### src/rtl/div_pkg.sv
// -----------------------------------------------------------------------------
// div_pkg
//   Shared types and default widths for the sequential restoring divider.
//   Contents:
//     div_state_e     FSM state encoding {IDLE, CALC, DONE}
//     DIV_DIVIDEND_W  default dividend/quotient width
//     DIV_DIVISOR_W   default divisor/remainder width
//     DIV_CNT_W       step-counter width at the default dividend width
//     cnt_width()     step-counter width for an arbitrary dividend width
// -----------------------------------------------------------------------------
package div_pkg;

  localparam int DIV_DIVIDEND_W = 8;
  localparam int DIV_DIVISOR_W  = 4;
  localparam int DIV_CNT_W      = $clog2(DIV_DIVIDEND_W);

  typedef enum logic [1:0] {
    IDLE = 2'd0,
    CALC = 2'd1,
    DONE = 2'd2
  } div_state_e;

  // The counter holds DIVIDEND_W-1 down to 0; keep at least one bit so a
  // degenerate 1-bit dividend still elaborates.
  function automatic int cnt_width(input int dividend_w);
    return (dividend_w > 1) ? $clog2(dividend_w) : 1;
  endfunction

endpackage

### src/rtl/seq_restoring_divider_if.sv
// -----------------------------------------------------------------------------
// seq_restoring_divider_if
//   Operand and result handshakes of the sequential restoring divider.
//   Signals:
//     in_valid / in_ready     operand pair handshake
//     dividend, divisor       unsigned operands
//     out_valid / out_ready   result handshake
//     quotient, remainder     unsigned results
//     div_by_zero             result came from divisor == 0
//   Modports:
//     master  operand producer / result consumer
//     slave   the divider itself
// -----------------------------------------------------------------------------
interface seq_restoring_divider_if
  import div_pkg::*;
#(
  parameter int DIVIDEND_W = DIV_DIVIDEND_W,
  parameter int DIVISOR_W  = DIV_DIVISOR_W
);

  logic                  in_valid;
  logic                  in_ready;
  logic [DIVIDEND_W-1:0] dividend;
  logic [DIVISOR_W-1:0]  divisor;
  logic                  out_valid;
  logic                  out_ready;
  logic [DIVIDEND_W-1:0] quotient;
  logic [DIVISOR_W-1:0]  remainder;
  logic                  div_by_zero;

  modport master (
    output in_valid, dividend, divisor, out_ready,
    input  in_ready, out_valid, quotient, remainder, div_by_zero
  );

  modport slave (
    input  in_valid, dividend, divisor, out_ready,
    output in_ready, out_valid, quotient, remainder, div_by_zero
  );

endinterface

### src/rtl/FullAdder.sv
// -----------------------------------------------------------------------------
// FullAdder
//   Single-bit full adder cell shared across the arithmetic datapath.
//   Ports:
//     a, b   addend bits
//     cin    carry in
//     s      sum
//     cout   carry out
// -----------------------------------------------------------------------------
module FullAdder (
  input  logic a,
  input  logic b,
  input  logic cin,
  output logic s,
  output logic cout
);

  assign s    = a ^ b ^ cin;
  assign cout = (a & b) | (cin & (a ^ b));

endmodule

### src/rtl/div_step.sv
// -----------------------------------------------------------------------------
// div_step
//   One combinational restoring-division step: shift the next dividend bit
//   into the partial remainder, trial-subtract the divisor, keep the
//   difference if it did not go negative.
//   Ports:
//     r_in     partial remainder from the previous step (always < divisor)
//     bit_in   next dividend bit, MSB first
//     divisor  unsigned divisor
//     r_out    partial remainder after this step
//     q_bit    quotient bit produced by this step
// -----------------------------------------------------------------------------
module div_step
  import div_pkg::*;
#(
  parameter int DIVISOR_W = DIV_DIVISOR_W
) (
  input  logic [DIVISOR_W-1:0] r_in,
  input  logic                 bit_in,
  input  logic [DIVISOR_W-1:0] divisor,
  output logic [DIVISOR_W-1:0] r_out,
  output logic                 q_bit
);

  localparam int W = DIVISOR_W + 1;

  logic [W-1:0] shifted;
  logic [W-1:0] sub_b;
  logic [W-1:0] diff;
  logic [W:0]   carry;
  logic         diff_msb_unused;

  // The shifted value needs one extra bit: r_in < divisor, so {r_in, bit}
  // can reach 2*divisor-1.
  assign shifted  = {r_in, bit_in};
  assign sub_b    = ~{1'b0, divisor};
  assign carry[0] = 1'b1;

  // shifted - divisor as shifted + ~divisor + 1; the final carry is the
  // "no borrow" flag, i.e. shifted >= divisor.
  for (genvar i = 0; i < W; i++) begin : g_fa
    FullAdder u_fa (
      .a   (shifted[i]),
      .b   (sub_b[i]),
      .cin (carry[i]),
      .s   (diff[i]),
      .cout(carry[i+1])
    );
  end

  assign q_bit = carry[W];

  // A kept difference is < divisor, so its top bit is always zero.
  assign r_out           = q_bit ? diff[DIVISOR_W-1:0] : shifted[DIVISOR_W-1:0];
  assign diff_msb_unused = diff[W-1];

endmodule

### src/rtl/seq_restoring_divider.sv
// -----------------------------------------------------------------------------
// seq_restoring_divider
//   Unsigned sequential restoring divider, one quotient bit per clock,
//   valid/ready handshakes on operand and result sides.
//   Ports:
//     clk   rising-edge clock
//     rst   synchronous active-high reset; aborts any operation in flight
//     bus   seq_restoring_divider_if.slave (operands in, results out)
//   Build option:
//     DIV_ZERO_SHORTCUT_EN  when defined, a zero divisor skips CALC and the
//                           result is presented one cycle after accept.
//                           Result values are the same in both builds.
// -----------------------------------------------------------------------------
module seq_restoring_divider
  import div_pkg::*;
#(
  parameter int DIVIDEND_W = DIV_DIVIDEND_W,
  parameter int DIVISOR_W  = DIV_DIVISOR_W
) (
  input  logic                   clk,
  input  logic                   rst,
  seq_restoring_divider_if.slave bus
);

  localparam int                CNT_W    = cnt_width(DIVIDEND_W);
  localparam logic [CNT_W-1:0]  CNT_LAST = CNT_W'(DIVIDEND_W - 1);

  div_state_e            state_q, state_d;
  logic [CNT_W-1:0]      cnt_q, cnt_d;
  logic [DIVIDEND_W-1:0] dvd_q, dvd_d;     // dividend, shifted left each step
  logic [DIVISOR_W-1:0]  dsr_q, dsr_d;
  logic [DIVISOR_W-1:0]  rem_q, rem_d;     // running partial remainder
  logic [DIVIDEND_W-1:0] quo_q, quo_d;     // quotient bits collected so far
  logic                  zero_q, zero_d;   // divisor was zero at accept
  logic [DIVIDEND_W-1:0] quo_out_q, quo_out_d;
  logic [DIVISOR_W-1:0]  rem_out_q, rem_out_d;
  logic                  dz_out_q, dz_out_d;

  logic [DIVISOR_W-1:0]  step_r;
  logic                  step_q;
  logic [DIVIDEND_W-1:0] quo_next;

  div_step #(.DIVISOR_W(DIVISOR_W)) u_step (
    .r_in   (rem_q),
    .bit_in (dvd_q[DIVIDEND_W-1]),
    .divisor(dsr_q),
    .r_out  (step_r),
    .q_bit  (step_q)
  );

  assign quo_next = (quo_q << 1) | DIVIDEND_W'(step_q);

  // Gated by rst so nothing is accepted while reset is asserted.
  assign bus.in_ready    = (state_q == IDLE) && !rst;
  assign bus.out_valid   = (state_q == DONE);
  assign bus.quotient    = quo_out_q;
  assign bus.remainder   = rem_out_q;
  assign bus.div_by_zero = dz_out_q;

  always_comb begin
    // NOTE: every variable gets its hold value first so no path through the
    // case below leaves one unassigned, which would infer a latch.
    state_d   = state_q;
    cnt_d     = cnt_q;
    dvd_d     = dvd_q;
    dsr_d     = dsr_q;
    rem_d     = rem_q;
    quo_d     = quo_q;
    zero_d    = zero_q;
    quo_out_d = quo_out_q;
    rem_out_d = rem_out_q;
    dz_out_d  = dz_out_q;

    unique case (state_q)
      IDLE: begin
        if (bus.in_valid) begin
          dvd_d   = bus.dividend;
          dsr_d   = bus.divisor;
          rem_d   = '0;
          quo_d   = '0;
          cnt_d   = CNT_LAST;
          zero_d  = (bus.divisor == '0);
`ifdef DIV_ZERO_SHORTCUT_EN
          if (bus.divisor == '0) begin
            quo_out_d = '1;
            rem_out_d = bus.dividend[DIVISOR_W-1:0];
            dz_out_d  = 1'b1;
            state_d   = DONE;
          end else begin
            state_d   = CALC;
          end
`else
          state_d = CALC;
`endif
        end
      end

      CALC: begin
        dvd_d = dvd_q << 1;
        rem_d = step_r;
        quo_d = quo_next;
        if (cnt_q == '0) begin
          // With a zero divisor every step subtracts nothing, so the
          // remainder already ends as the dividend's low bits; only the
          // quotient needs pinning to all ones.
          quo_out_d = zero_q ? '1 : quo_next;
          rem_out_d = step_r;
          dz_out_d  = zero_q;
          state_d   = DONE;
        end else begin
          cnt_d = cnt_q - 1'b1;
        end
      end

      DONE: begin
        if (bus.out_ready) state_d = IDLE;
      end

      default: state_d = IDLE;
    endcase
  end

  // Control and visible outputs: reset clears them and drops any result.
  always_ff @(posedge clk) begin
    // NOTE: non-blocking assignments here so every flop samples the values
    // from before this edge, regardless of statement order.
    if (rst) begin
      state_q   <= IDLE;
      quo_out_q <= '0;
      rem_out_q <= '0;
      dz_out_q  <= 1'b0;
    end else begin
      state_q   <= state_d;
      quo_out_q <= quo_out_d;
      rem_out_q <= rem_out_d;
      dz_out_q  <= dz_out_d;
    end
  end

  // NOTE: working registers carry no reset; they are always reloaded at
  // accept before being read, so resetting them would only cost routing.
  always_ff @(posedge clk) begin
    cnt_q  <= cnt_d;
    dvd_q  <= dvd_d;
    dsr_q  <= dsr_d;
    rem_q  <= rem_d;
    quo_q  <= quo_d;
    zero_q <= zero_d;
  end

endmodule

### src/flat_wrapper.sv
// flat-port wrapper written by rule: the top's interface ports become plain ports
module seq_restoring_divider_flat import div_pkg::*;
#(
  parameter int DIVIDEND_W = DIV_DIVIDEND_W,
  parameter int DIVISOR_W  = DIV_DIVISOR_W
)
  (clk, rst, bus_in_valid, bus_dividend, bus_divisor, bus_out_ready, bus_in_ready, bus_out_valid, bus_quotient, bus_remainder, bus_div_by_zero);
  seq_restoring_divider_if #(.DIVIDEND_W(DIVIDEND_W), .DIVISOR_W(DIVISOR_W)) bus_i ();
  input  logic clk;
  input  logic rst;
  input wire logic [$bits(bus_i.in_valid)-1:0] bus_in_valid;
  input wire logic [$bits(bus_i.dividend)-1:0] bus_dividend;
  input wire logic [$bits(bus_i.divisor)-1:0] bus_divisor;
  input wire logic [$bits(bus_i.out_ready)-1:0] bus_out_ready;
  output wire logic [$bits(bus_i.in_ready)-1:0] bus_in_ready;
  output wire logic [$bits(bus_i.out_valid)-1:0] bus_out_valid;
  output wire logic [$bits(bus_i.quotient)-1:0] bus_quotient;
  output wire logic [$bits(bus_i.remainder)-1:0] bus_remainder;
  output wire logic [$bits(bus_i.div_by_zero)-1:0] bus_div_by_zero;
  assign bus_i.in_valid = bus_in_valid;
  assign bus_i.dividend = bus_dividend;
  assign bus_i.divisor = bus_divisor;
  assign bus_i.out_ready = bus_out_ready;
  assign bus_in_ready = bus_i.in_ready;
  assign bus_out_valid = bus_i.out_valid;
  assign bus_quotient = bus_i.quotient;
  assign bus_remainder = bus_i.remainder;
  assign bus_div_by_zero = bus_i.div_by_zero;
  seq_restoring_divider #(.DIVIDEND_W(DIVIDEND_W), .DIVISOR_W(DIVISOR_W)) u_core (.clk(clk), .rst(rst), .bus(bus_i));
endmodule
### config.mk
export PLATFORM = ihp-sg13g2
export DESIGN_NAME = seq_restoring_divider_flat
export DESIGN_NICKNAME = d
export VERILOG_FILES = /design/src/rtl/div_pkg.sv /design/src/rtl/seq_restoring_divider_if.sv /design/src/rtl/FullAdder.sv /design/src/rtl/div_step.sv /design/src/rtl/seq_restoring_divider.sv /design/src/flat_wrapper.sv
export SDC_FILE = /design/constraint.sdc
export NUM_CORES = 1
export LEC_CHECK = 0
export BUFFER_PORTS_ARGS = -buffer_cell sg13g2_buf_4
export CAP_MARGIN = 30
export CORE_ASPECT_RATIO = 1.25
export CORE_MARGIN = 20
export CORE_UTILIZATION = 50
export CTS_BUF_LIST = sg13g2_buf_8 sg13g2_buf_16
export CTS_CLUSTER_DIAMETER = 60
export DETAILED_ROUTE_END_ITERATION = 6
export PLACE_DENSITY_LB_ADDON = 0.1
export SLEW_MARGIN = 20
export SYNTH_ARGS = -nofsm -noshare
export SYNTH_HDL_FRONTEND = slang
export SYNTH_SLANG_ARGS = --single-unit
### constraint.sdc
create_clock -name clk -period 1.6 [get_ports clk]
set_clock_uncertainty 0.2 [all_clocks]
set_input_delay 0.16 -clock clk [delete_from_list [all_inputs] [get_ports clk]]
set_output_delay 0.16 -clock clk [all_outputs]
set_load 0.05 [all_outputs]
# Word level (Yosys, flattened, before mapping)
# Cells that the tools add are included.
# op_classes
add_sub_neg	1
eq_ne	6
n_mux	15
bitwise_logic	25
n_reduce_logical	11
# op_table
op	n
8-bit 2-to-1 mux	2
8-bit case mux with 2 select lines	1
7-bit case mux with 2 select lines	1
1-bit AND	9
4-bit 2-to-1 mux	2
8-bit by 1-bit bitwise OR with 8-bit output	1
4-bit case mux with 2 select lines	1
1-bit bitwise XOR	8
7-bit 2-to-1 mux	1
2-bit 2-to-1 mux	3
3-bit 2-to-1 mux	2
2-bit inequality test (second input constant)	3
2-bit case mux with 3 select lines	1
3-bit case mux with 2 select lines	1
2-bit AND reduction	3
3-bit AND reduction	2
4-bit inverter with 5-bit output	1
1-bit bitwise OR	5
4-bit zero test	1
3-bit zero test	1
3-bit by 1-bit subtractor with 3-bit output (second input constant)	1
2-bit by 1-bit == test with 1-bit output (second input constant)	1
2-bit == test (second input constant)	1
2-bit zero test	1
other kinds (5)	5
# totals
reg_bits	42
output_inout_bits	15
elab_cells	68

# Logic depth before layout (Yosys ltp)
# Gate-level depths: netlist of run 1.
# logic_depth
word_depth	13
mapped_depth	7

# By module
# From an unflattened synthesis of run 1, not the netlist that was laid out.
# unflattened
cells_unflattened	201
hier_area_um2	3924.5
# by_module_without_submodules
module	n_inst	cells_per_inst	area_per_inst_um2	seq_area_each_um2
seq_restoring_divider	1	167	3559.8	2057.5
FullAdder	5	5	52.6	0.0
div_step	1	9	101.6	0.0

# Worst setup path before layout of run 1
# Ideal clock, no wire load.
# synth_path
path_type	reg-to-reg
startpoint	reg u_core.dvd_q[7]
endpoint	reg u_core.rem_out_q[0], in the netlist u_core.bus.remainder[0]
setup_ns	0.124
arrival_time_ns	0.901
path_slack_ns	0.375
path_stages_with_launch	7
path_cell_list	dfrbpq_1 nand2b_2 a221oi_1 nor3_1 nor3_2 xor2_1 a21oi_1
# synth_between
elab_chain_cells	11
# synth_lines
element	line_no	rtl
from (decl)	seq_restoring_divider.sv:30	logic [DIVIDEND_W-1:0] dvd_q, dvd_d;
from (signal assigned)	seq_restoring_divider.sv:144	dvd_q <= dvd_d;
1-bit AND or 1-bit bitwise XOR (tied branches)	FullAdder.sv:19, FullAdder.sv:18	
1-bit bitwise OR	FullAdder.sv:19	assign cout = (a & b) | (cin & (a ^ b));
1-bit AND	FullAdder.sv:19	
1-bit bitwise OR	FullAdder.sv:19	
1-bit AND	FullAdder.sv:19	
1-bit bitwise OR	FullAdder.sv:19	
1-bit AND	FullAdder.sv:19	
1-bit bitwise OR	FullAdder.sv:19	
1-bit AND	FullAdder.sv:19	
1-bit bitwise OR	FullAdder.sv:19	
4-bit 2-to-1 mux *	div_step.sv:54	assign r_out = q_bit ? diff[DIVISOR_W-1:0] : shifted[DIVISOR_W-1:0];
to (signal assigned)	seq_restoring_divider.sv:135	rem_out_q <= rem_out_d;
to (decl)	seq_restoring_divider.sv:36	logic [DIVISOR_W-1:0] rem_out_q, rem_out_d;
# Every way passes the cells marked *; elsewhere a longest branch is shown, timed or not.
# A chain may end at the register's enable or synchronous reset.

# Worst setup path in the final report of run 1
# layout_path
startpoint	reg u_core.dsr_q[0]
endpoint	reg u_core.rem_out_q[1], in the netlist u_core.bus.remainder[1]
# layout_between
elab_chain_cells	12
# layout_lines
element	line_no	rtl
from (decl)	seq_restoring_divider.sv:31	logic [DIVISOR_W-1:0] dsr_q, dsr_d;
from (signal assigned)	seq_restoring_divider.sv:145	dsr_q <= dsr_d;
4-bit inverter with 5-bit output *	div_step.sv:36	assign sub_b = ~{1'b0, divisor};
1-bit AND or 1-bit bitwise XOR (tied branches)	FullAdder.sv:19	
1-bit bitwise OR *	FullAdder.sv:19	
1-bit AND	FullAdder.sv:19	
1-bit bitwise OR	FullAdder.sv:19	
1-bit AND	FullAdder.sv:19	
1-bit bitwise OR	FullAdder.sv:19	
1-bit AND	FullAdder.sv:19	
1-bit bitwise OR	FullAdder.sv:19	
1-bit AND	FullAdder.sv:19	
1-bit bitwise OR	FullAdder.sv:19	
4-bit 2-to-1 mux *	div_step.sv:54	
# Marked as above.

==> results of run 1 <==
[logic make-up after synthesis]
| logic type | after synthesis | share of synthesized area |
|---|---|---|
| mux | 4 | 0.0194 |
| buf+inv | 27 | 0.0602 |
| other cells | 1 | 0.00194 |
| simple gates | 88 | 0.200 |
| xor+xnor | 7 | 0.0272 |
| compound gates | 55 | 0.140 |
| flops | 42 | 0.551 |
[layout by cell type (no fill, tap or decap)]
cell            n
a221oi_1        2
buf_1          14
xnor2_1         4
nor2_1         14
or2_1           1
nor4_1          3
inv_1          19
and2_1          9
a21oi_1        20
nand2b_1        7
dfrbpq_1       42
buf_8          10
dlygate4sd3_1  13
o21ai_1        25
nand2b_2        1
mux2_1          4
nand2_1        26
tiehi          42
nor2b_1         3
buf_4          30
nand3b_1        1
a22oi_1         8
inv_2           1
nor3_2          1
xor2_1          3
nor3_1         22
[state kept, by name, summed over array words and instances (netlist names)]
register and cells:
u_core.rem_q 4, u_core.dsr_q 4, u_core.bus.quotient 8, u_core.bus.remainder 4, u_core.zero_q 1, u_core.cnt_q 3
u_core.dvd_q 8, u_core.quo_q 7, u_core.state_q 2, u_core.bus.div_by_zero 1
[worst min-delay path, cell delays in order]
cell and delay (ns):
buf_4 0.06, nand2b_1 0.07, a21oi_1 0.06
[metal layers]
metal   global-route usage  vias to the layer above
Metal5                   0                        -
Metal4                   0                        0
Metal3              0.0802                       40
Metal2               0.181                      757
Metal1                   -                      950
[worst max path at each step]
stage / start / endpoint / slack [ns] / cells past startpoint
floorplan: u_core.dvd_q[7] / u_core.bus.remainder[0] / 0.37 / 6
global placement: u_core.dsr_q[0] / u_core.bus.remainder[1] / 0.21 / 6
detailed placement: u_core.dsr_q[0] / u_core.rem_q[0] / 0.22 / 6
CTS: bus_in_valid / u_core.dsr_q[1] / 0.19 / 8
global route: u_core.dsr_q[0] / u_core.rem_q[1] / 0.09 / 6
finish: u_core.dsr_q[0] / u_core.bus.remainder[1] / 0.19 / 6
[synthesized netlist by cell type (all sizes together)]
library cell  count  area (sq um)
dfrbpq           42          2060
nand2            26           189
o21ai            25           227
nor3             23           216
a21oi            20           181
inv              14          78.0
nor2             14           102
buf              13           147
and2              9          81.6
a22oi             8          86.8
nand2b            8          78.0
mux2              4          72.6
xnor2             4          58.1
nor2b             3          27.2
nor4              3          32.7
xor2              3          43.5
a221oi            2          29.0
nand3b            1          12.7
or2               1          9.07
tiehi             1          7.26
[power by group]
group | total (mW) | switching [mW] | internal [mW]
Combinational | 0.327 | 0.173 | 0.155
Clock | 0.705 | 0.280 | 0.424
Sequential | 1.61 | 0.0681 | 1.54
[cell type report]
| class | count | area [sq um] |
|---|---|---|
| inverter | 14 | 78.0 |
| sequential | 42 | 2060 |
| clock buffer | 9 | 212 |
| tie | 42 | 305 |
| clock inverter | 6 | 32.7 |
| multi-input combinational | 154 | 1450 |
| timing repair buffer | 58 | 773 |
| fill | 353 | 2060 |
[what timing repair did]
action / 4_1_cts / 5_1_grt
resized for setup: 0 / 0
endpoints found under the hold margin: 13 / 0
hold buffers: 13 / 0
==> impl_metrics.sql, run 1 <==
INSERT INTO impl_metrics (metric_group, metric, value, unit) VALUES
('timing', 'timing.final.setup_violations', '0', ''),
('detailed_routing', 'wl_metal4', '194', 'um'),
('yosys', 'syn-cell-area', '3740', 'sq um'),
('hold_path', 'hold-path-endpoint', 'u_core.state_q[1]', ''),
('hold_path', 'worst_hold_startpoint', 'bus_out_ready', ''),
('detailed_routing', 'top_layer_used', 'Metal4', ''),
('worst_setup_path', 'reg2reg_from', 'u_core.dsr_q[0]', ''),
('yosys', 'synth_warnings', '1', ''),
('hold_path', 'hold_depth', '3', ''),
('worst_setup_path', 'critPathBufInv', '0', ''),
('worst_setup_path', 'worstPathRequired', '1.45', 'ns'),
('worst_setup_path', 'timing.setup.critical_path_class', 'register to register', ''),
('worst_setup_path', 'worst-path-max-fanout', '7', ''),
('layout', 'final_layout_size_suffix_gt1_frac', '0.132', ''),
('status', 'status', 'finished, final reports clean', ''),
('detailed_routing', 'route.antenna.remaining_nets', '0', ''),
('die', 'die_h', '137', 'um'),
('timing', 'maxSlewHeadroom', '0.900', ''),
('grt', 'grt_overflow_total', '0', ''),
('yosys', 'post_synth_inst_count', '224', ''),
('clock_network', 'post-cts-setup-buffers', '0', ''),
('pwr', 'finalPower', '2.64', 'mW'),
('grt', 'grt_first_pass_wirelength', '10800', 'um'),
('pwr', 'p_per_area', '539', 'nW/um^2'),
('hold_path', 'min-delay-path-class', 'input port to register', ''),
('timing', 'final_hold_viol_count', '0', ''),
('timing', 'worstMarginPinSlew', '0.250', 'ns'),
('layout', 'area.growth.synth_to_final', '31.3', '%'),
('grt', 'grt_antenna_before_repair', '0', ''),
('placement', 'placement.setup.worst_slack', '0.224', 'ns'),
('worst_setup_path', 'cp_cell_sequence', 'nand2b_2, a221oi_1, nor4_1, nor2_1, xor2_1, a21oi_1', ''),
('layout', 'finalNetCount', '337', ''),
('timing', 'rsz0062_at_grt', 'no', ''),
('worst_setup_path', 'critPathCaptureType', 'register', ''),
('timing', 'max_clock_freq', '0.711', 'GHz'),
('placement', 'finalWeightedCongestion', '0.491', ''),
('clock_network', 'numClockSinks', '42', ''),
('timing', 'fanout_violations', '0', ''),
('layout', 'insertedDiodeCount', '0', ''),
('die', 'floorplan.rows', '24', ''),
('die', 'core_area', '6970', 'sq um'),
('clock_network', 'clk_pin_slew_worst_paths', '0.03', 'ns'),
('yosys', 'share_of_the_yosys_chip_area_belonging_to_registers', '0.551', ''),
('pwr', 'power_leakage', '158', 'nW'),
('placement', 'dpl.cell_count', '297', ''),
('worst_setup_path', 'arrival', '1.26', 'ns'),
('worst_setup_path', 'start_kind', 'register', ''),
('detailed_routing', 'drtPass1Iterations', '4', ''),
('detailed_routing', 'sum_of_routed_wire_segments_on_metal2', '3920', 'um'),
('detailed_routing', 'metal3WireLength', '2550', 'um'),
('detailed_routing', 'vias', '1747', ''),
('detailed_routing', 'route.final.wire_length', '6670', 'um'),
('grt', 'grt_start_max_net_pins', '9', ''),
('grt', 'number_of_global_route_vias_before_repair', '1741', ''),
('worst_setup_path', 'worstReg2RegEnd', 'u_core.bus.remainder[1]', ''),
('worst_setup_path', 'cells_on_worst_reg2reg_path', '6', ''),
('layout', 'layout.cells.non_filler', '325', ''),
('worst_setup_path', 'worst-r2r-setup-slack', '0.19', 'ns'),
('layout', 'layout.cell_area.non_filler', '4900', 'sq um'),
('clock_network', 'clock-root-buffer', 'buf_8', ''),
('pwr', 'vdd_drop_max', '3.90', 'mV'),
('worst_setup_path', 'crit_path_top_delay_cell', 'dfrbpq_1', ''),
('yosys', 'synthesis_stage_register_bit_count', '42', ''),
('placement', 'placement.io_buffers', '30', ''),
('clock_network', 'tritoncts.num_buffers', '9', ''),
('detailed_routing', 'avgViaCountPerCell', '5.38', ''),
('timing', 'finalHoldWorstSlack', '0.0117', 'ns'),
('timing', 'fin_setup_tns', '0', 'ns'),
('die', 'nWellTaps', '0', ''),
('detailed_routing', 'detail_route.drc_violations', '0', ''),
('yosys', 'ys_types', '25', '');
Power figures use the tool's default switching activity.
==> inputs of run 2 (changes only) <==
--- a/config.mk
+++ b/config.mk
@@ -5,6 +5,7 @@
 export SDC_FILE = /design/constraint.sdc
 export NUM_CORES = 1
 export LEC_CHECK = 0
+export ABC_AREA = 1
 export BUFFER_PORTS_ARGS = -buffer_cell sg13g2_buf_4
 export CAP_MARGIN = 30
 export CORE_ASPECT_RATIO = 1.25
==> run 2 against run 1 <==
Clock power is essentially flat. Area after synthesis shrank 8.3%. First-iteration DRC count grew 43%. Largest power group unchanged.
==> impl_metrics.sql, run 2 <==
INSERT INTO impl_metrics (metric_group, metric, value, unit) VALUES
('detailed_routing', 'metal3WireLength', '2510', 'um'),
('layout', 'finalNetCount', '318', ''),
('timing', 'fin_crit_sh', '0.840', ''),
('detailed_routing', 'vias', '1551', ''),
('yosys', 'syn-cell-area', '3430', 'sq um'),
('layout', 'most-common-layout-cells', 'dfrbpq_1 (42), tiehi (42), o21ai_1 (41), nand2_1 (37), inv_1 (33)', ''),
('timing', 'maxSlewHeadroom', '0.923', ''),
('die', 'dieWidth', '114', 'um'),
('timing', 'max_clock_freq', '0.744', 'GHz'),
('layout', 'num-fill-cells', '307', ''),
('layout', 'layout.cell_area.non_filler', '4530', 'sq um'),
('detailed_routing', 'detail_route.drc_violations', '0', ''),
('timing', 'finalMaxSlewViolations', '0', ''),
('worst_setup_path', 'worstPathRequired', '1.45', 'ns'),
('clock_network', 'cts-htree-levels', '3', ''),
('hold_path', 'min-delay-path-class', 'input port to register', ''),
('detailed_routing', 'wl_metal4', '78', 'um'),
('worst_setup_path', 'arrival', '1.19', 'ns'),
('timing', 'timing.final.setup_violations', '0', ''),
('placement', 'finalWeightedCongestion', '0.478', ''),
('worst_setup_path', 'timing.setup.critical_path_class', 'register to register', ''),
('yosys', 'library_cell_with_the_highest_instance_count_after_synthesis', 'dfrbpq_1', ''),
('layout', 'finish.utilization', '0.710', ''),
('grt', 'grt_antenna_before_repair', '0', ''),
('detailed_routing', 'route.antenna.remaining_nets', '0', ''),
('detailed_routing', 'avgRoutedWirePerCell', '19.3', 'um'),
('worst_setup_path', 'start_kind', 'register', ''),
('clock_network', 'clock-root-buffer', 'buf_8', ''),
('worst_setup_path', 'critPathCaptureType', 'register', ''),
('die', 'initial_utilization', '0.537', ''),
('placement', 'placed_instance_area', '4190', 'sq um'),
('pwr', 'vdd_drop_max', '7.14', 'mV'),
('timing', 'fin_setup_tns', '0', 'ns'),
('grt', 'grtUsageTotal', '0.0579', ''),
('yosys', 'synth_warnings', '1', ''),
('clock_network', 'cts_tree', 'done', ''),
('timing', 'final_hold_viol_count', '0', ''),
('clock_network', 'tritoncts.num_buffers', '9', ''),
('yosys', 'post_synth_inst_count', '207', ''),
('die', 'die_h', '133', 'um'),
('detailed_routing', 'drt-initial-drc-count', '80', ''),
('timing', 'setup_slack', '0.256', 'ns'),
('detailed_routing', 'avgViaCountPerCell', '5.07', ''),
('die', 'top_level_ports', '31', ''),
('placement', 'placement.io_buffers', '30', ''),
('yosys', 'synthFlopType', 'dfrbpq_1', ''),
('yosys', 'synth_top_area_frac', '0.601', ''),
('die', 'die_area', '15100', 'sq um'),
('pwr', 'power_leakage', '143', 'nW'),
('detailed_routing', 'drtPass1Iterations', '4', ''),
('layout', 'area.growth.synth_to_final', '32.4', '%'),
('yosys', 'synthesis_stage_register_bit_count', '42', ''),
('die', 'core_area', '6380', 'sq um'),
('layout', 'final_layout_size_suffix_gt1_frac', '0.157', ''),
('clock_network', 'clk_path_buf_depth', '2', ''),
('clock_network', 'numClockSinks', '42', ''),
('job', 'maxCapViolations', '0', ''),
('pwr', 'p_per_area', '602', 'nW/um^2'),
('timing', 'fin_crit', '1.34', 'ns'),
('clock_network', 'post-cts-setup-buffers', '0', ''),
('timing', 'worstMarginPinSlew', '0.194', 'ns'),
('detailed_routing', 'route.final.wire_length', '5920', 'um'),
('yosys', 'share_of_the_yosys_chip_area_belonging_to_registers', '0.601', ''),
('die', 'nWellTaps', '0', ''),
('layout', 'insertedDiodeCount', '0', ''),
('placement', 'placement.setup.worst_slack', '0.275', 'ns'),
('timing', 'fanout_violations', '0', ''),
('yosys', 'yosys.area.top_type', 'dfrbpq_1', ''),
('placement', 'place_hpwl', '4470', 'um'),
('yosys', 'ys_types', '18', ''),
('clock_network', 'clk_pin_slew_worst_paths', '0.03', 'ns'),
('grt', 'number_of_global_route_vias_before_repair', '1617', ''),
('clock_network', 'clock_latency_late_sink', '0.17', 'ns'),
('timing', 'rsz0062_at_grt', 'no', ''),
('die', 'floorplan.rows', '23', ''),
('grt', 'grt_start_max_net_pins', '9', ''),
('clock_network', 'cts.repair.resized', '0', ''),
('yosys', 'synthTopCellsByCount', 'dfrbpq_1 (42), o21ai_1 (41), nand2_1 (37)', ''),
('detailed_routing', 'sum_of_routed_wire_segments_on_metal2', '3330', 'um'),
('worst_setup_path', 'worst-path-max-fanout', '8', ''),
('yosys', 'post_synth.cell_area_avg', '16.5', 'sq um'),
('grt', 'grt_first_pass_wirelength', '9400', 'um'),
('grt', 'grt_overflow_total', '0', ''),
('status', 'status', 'finished, final reports clean', ''),
('yosys', 'synth_area_leaders', 'dfrbpq_1 (60%), o21ai_1 (11%), nand2_1 (7.8%), a21oi_1 (4.5%), inv_1 (4.3%)', '');
-- run 2: cell count changes after synthesis, sizes merged, moves of 2 or more --
cell	delta
buf	-8
nor3	-20
and2	-9
nand3	+2
xor2	-3
nand2b	-6
nor4	-3
inv	+15
nand2	+13
a21oi	-3
mux2	-4
o21ai	+16
nor2b	-3
a221oi	-2
-- run 2: cell families after synthesis --
logic type      share of synthesized area
compound gates                      0.179
xor+xnor                           0.0170
buf+inv                            0.0630
flops                               0.601
other cells                       0.00212
simple gates                        0.138
-- run 2: worst max-delay path, cell delays in order (launching register included) --
cell and delay, ns:
dfrbpq_1 0.20, inv_1 0.06, nor2_2 0.07, o21ai_1 0.11
nand2_1 0.06, nand2_1 0.09, nand2_1 0.06, nand2_2 0.12
o21ai_1 0.16, a21oi_1 0.09
-- run 2: per-layer routing --
| metal | up-vias | share of wire | global-route usage |
|---|---|---|---|
| Metal4 | 0 | 0.013 | 0 |
| Metal5 | - | 0 | 0 |
| Metal3 | 14 | 0.42 | 0.0886 |
| Metal1 | 867 | - | - |
| Metal2 | 670 | 0.56 | 0.150 |
-- run 2: path summary, 6_finish.rpt --
check | startpoint | end | slack, ns | cells past startpoint
worst min register to register | u_core.quo_q[3] | u_core.quo_q[4] | 0.08 | 2
worst max register to register | u_core.dsr_q[0] | u_core.bus.remainder[1] | 0.26 | 9
worst max-delay path | u_core.dsr_q[0] | u_core.bus.remainder[1] | 0.26 | 9
worst min-delay path | bus_out_ready | u_core.state_q[1] | 0.01 | 3
-- run 2: area by class of cell --
type,instances,area [sq um],area share
clock buffers,9,212,0.0468
clock inverters,6,32.7,0.00720
inverters,29,161,0.0356
multi-input cells,130,1140,0.253
flip-flops and latches,42,2060,0.454
tie cells,42,305,0.0672
repair buffers,48,621,0.137
-- run 2: repair_timing --
action	CTS	global route
hold buffers	6	0
endpoints found under the hold margin	8	0
endpoints found under the setup margin	0	0
-- run 2: where the power goes --
group	internal [mW]	total, mW	switching (mW)
registers	1.58	1.64	0.0571
logic	0.144	0.384	0.239
clock network	0.424	0.704	0.280
-- run 2: metrics by stage --
stage	power (mW)	std cells	hold WS (ns)
6_report	2.73	306	0.0133
5_1_grt	2.84	306	0.00901
4_1_cts	2.74	306	0.0101
3_5_place_dp	2.02	285	0.0757
3_3_place_gp	2.02	285	0.0745
2_1_floorplan	1.92	248	0.0127
==> inputs of run 3 (changes only) <==
==> constraint.sdc (replaced) <==
create_clock -name clk -period 1.2 [get_ports clk]
set_clock_uncertainty 0.2 [all_clocks]
set_input_delay 0.12 -clock clk [delete_from_list [all_inputs] [get_ports clk]]
set_output_delay 0.12 -clock clk [all_outputs]
set_load 0.05 [all_outputs]
==> run 3 against run 2 <==
The flow now finishes with violations (setup timing). Clock power is 32% higher. Die area unchanged. Via count up 5.1%. Global-route usage rose by 0.22 points.
==> impl_metrics.sql, run 3 (same netlist as run 2, synthesis figures left out) <==
INSERT INTO impl_metrics (metric_group, metric, value, unit) VALUES
('status', 'status', 'finished, violations left', ''),
('status', 'violations', 'setup timing', ''),
('worst_setup_path', 'worstPathRequired', '1.05', 'ns'),
('layout', 'layout.cell_area.non_filler', '4800', 'sq um'),
('pwr', 'power_leakage', '132', 'nW'),
('worst_setup_path', 'critical_path.max_stage_delay', '0.19', 'ns'),
('worst_setup_path', 'reg2reg_from', 'u_core.dsr_q[0]', ''),
('clock_network', 'cts-htree-levels', '3', ''),
('detailed_routing', 'vias', '1630', ''),
('die', 'core_area', '6380', 'sq um'),
('hold_path', 'worst_hold_startpoint', 'bus_dividend[2]', ''),
('detailed_routing', 'detail_route.drc_violations', '0', ''),
('timing', 'maxSlewHeadroom', '0.919', ''),
('die', 'dieWidth', '114', 'um'),
('placement', 'placement.setup.worst_slack', '-0.0414', 'ns'),
('worst_setup_path', 'cp_cell_sequence', 'inv_4, nor2_2, o21ai_1, nand2_1, nand2_2, nand2_2, nand2_2, nand3_1, nand2_1, a21oi_1', ''),
('worst_setup_path', 'crit_top_cell', 'nand2_2', ''),
('detailed_routing', 'drtPass1Iterations', '4', ''),
('timing', 'timing.final.setup_violations', '6', ''),
('clock_network', 'clk_pin_slew_worst_paths', '0.03', 'ns'),
('clock_network', 'clk_path_buf_depth', '2', ''),
('worst_setup_path', 'critPathBufInv', '1', ''),
('placement', 'finalWeightedCongestion', '0.478', ''),
('worst_setup_path', 'crit_path_top_delay_cell', 'dfrbpq_2', ''),
('detailed_routing', 'drt-initial-drc-count', '104', ''),
('placement', 'placed_instance_area', '4260', 'sq um'),
('die', 'nWellTaps', '0', ''),
('timing', 'fanout_violations', '0', ''),
('clock_network', 'tritoncts.num_buffers', '9', ''),
('placement', 'place_hpwl', '4570', 'um'),
('die', 'top_level_ports', '31', ''),
('layout', 'final_common_cell', 'tiehi', ''),
('layout', 'insertedDiodeCount', '0', ''),
('clock_network', 'clock_latency_late_sink', '0.17', 'ns'),
('pwr', 'finalPower', '3.75', 'mW'),
('layout', 'area.growth.synth_to_final', '40.2', '%'),
('layout', 'most-common-layout-cells', 'tiehi (42), o21ai_1 (41), dfrbpq_1 (39), nand2_1 (33), inv_1 (31)', ''),
('worst_setup_path', 'cells_on_worst_reg2reg_path', '10', ''),
('pwr', 'vdd_drop_max', '7.09', 'mV'),
('worst_setup_path', 'timing.setup.critical_path_class', 'register to register', ''),
('die', 'floorplan.rows', '23', ''),
('worst_setup_path', 'arrival', '1.07', 'ns'),
('worst_setup_path', 'critPathCaptureType', 'register', ''),
('timing', 'finalMaxSlewViolations', '0', ''),
('worst_setup_path', 'worst_path_dominant_cell_family', 'simple AND/OR/NAND/NOR gates', ''),
('die', 'die_area', '15100', 'sq um'),
('timing', 'rsz0062_at_grt', 'yes', ''),
('layout', 'final_layout_size_suffix_gt1_frac', '0.188', ''),
('timing', 'worstMarginPinSlew', '0.202', 'ns'),
('die', 'initial_utilization', '0.537', ''),
('clock_network', 'clock-root-buffer', 'buf_8', ''),
('hold_path', 'hold-path-endpoint', 'u_core.dvd_q[2]', ''),
('detailed_routing', 'avgViaCountPerCell', '4.95', ''),
('grt', 'grt_antenna_before_repair', '0', ''),
('die', 'die_h', '133', 'um'),
('layout', 'finalNetCount', '341', ''),
('detailed_routing', 'avgRoutedWirePerCell', '18.8', 'um'),
('job', 'maxCapViolations', '0', ''),
('worst_setup_path', 'start_kind', 'register', ''),
('timing', 'fin_crit_sh', '1.02', ''),
('timing', 'setup_slack', '-0.0222', 'ns'),
('worst_setup_path', 'worst-path-max-fanout', '7', ''),
('grt', 'number_of_global_route_vias_before_repair', '1592', ''),
('worst_setup_path', 'worstReg2RegEnd', 'u_core.bus.remainder[0]', ''),
('grt', 'grt_overflow_total', '0', ''),
('grt', 'grt_first_pass_wirelength', '9840', 'um'),
('timing', 'fin_crit', '1.22', 'ns'),
('worst_setup_path', 'worst-r2r-setup-slack', '-0.02', 'ns'),
('clock_network', 'numClockSinks', '42', ''),
('placement', 'placement.io_buffers', '30', ''),
('timing', 'max_clock_freq', '0.818', 'GHz'),
('hold_path', 'hold_depth', '3', ''),
('clock_network', 'cts_tree', 'done', ''),
('grt', 'grtUsageTotal', '0.0601', ''),
('hold_path', 'min-delay-path-class', 'input port to register', ''),
('grt', 'grt_start_max_net_pins', '9', ''),
('detailed_routing', 'route.final.wire_length', '6190', 'um'),
('detailed_routing', 'route.antenna.remaining_nets', '0', ''),
('pwr', 'p_per_area', '781', 'nW/um^2'),
('timing', 'final_hold_viol_count', '0', ''),
('layout', 'finish.utilization', '0.752', '');
## run 3: cell count changes in the layout (fill, tap and decap cells not counted), moves of 4 or more
cell / before / now
nand2_1: 37 / 33
buf_1: 12 / 24
buf_2: 0 / 4
dlygate4sd3_1: 6 / 13
nand2_2: 2 / 6
## run 3: layer usage
metal | global-route usage | wire, um
Metal5 | 0 | 0
Metal4 | 0 | 89
Metal3 | 0.0867 | 2560
Metal2 | 0.162 | 3540
## run 3: worst max-delay path by stage
| stage | startpoint | end | slack [ns] | cells after the start |
|---|---|---|---|---|
| 2_1_floorplan | u_core.state_q[0] | u_core.bus.quotient[0] | 0.03 | 7 |
| 3_3_place_gp | u_core.rem_q[0] | u_core.bus.remainder[0] | 0.04 | 10 |
| 3_5_place_dp | u_core.dsr_q[0] | u_core.bus.remainder[0] | -0.04 | 11 |
| 5_1_grt | u_core.dsr_q[0] | u_core.rem_q[1] | -0.11 | 10 |
| 4_1_cts | u_core.rem_q[0] | u_core.bus.remainder[0] | 0.004 | 9 |
| 6_report | u_core.dsr_q[0] | u_core.bus.remainder[0] | -0.02 | 10 |
## run 3: metrics by stage
| step | setup TNS (ns) | cells | hold WS (ns) |
|---|---|---|---|
| floorplan | 0 | 248 | -0.0273 |
| global placement | 0 | 294 | 0.0729 |
| detailed placement | -0.122 | 294 | 0.0775 |
| CTS | 0 | 323 | 0.00104 |
| global route | -0.870 | 329 | 0.0116 |
| finish | -0.0907 | 329 | 0.00203 |
## run 3: final cells by class
cell class	instances	area, sq um
Multi-Input combinational cell	130	1160
Clock inverter	6	32.7
Fill cell	291	1580
Timing Repair Buffer	71	858
Clock buffer	9	212
Tie cell	42	305
Inverter	29	169
Sequential cell	42	2060
## run 3: repair_timing
action,4_1_cts,5_1_grt
endpoints found under the setup margin,10,17
setup buffers,1,6
endpoints found under the hold margin,15,0
hold buffers,13,0
gates resized for setup,9,3
pin swaps,4,13
## run 3: where the power goes
group / switching, mW / internal, mW / total, mW
Clock: 0.366 / 0.566 / 0.932
Combinational: 0.369 / 0.255 / 0.624
Sequential: 0.0760 / 2.12 / 2.19
Total: 0.811 / 2.94 / 3.75
## run 3: tightest hold or removal path, delay by kind of cell
family                 cells  cell delay, ns
buffers and inverters      1            0.06
AOI/OAI and AO/OA          2            0.16
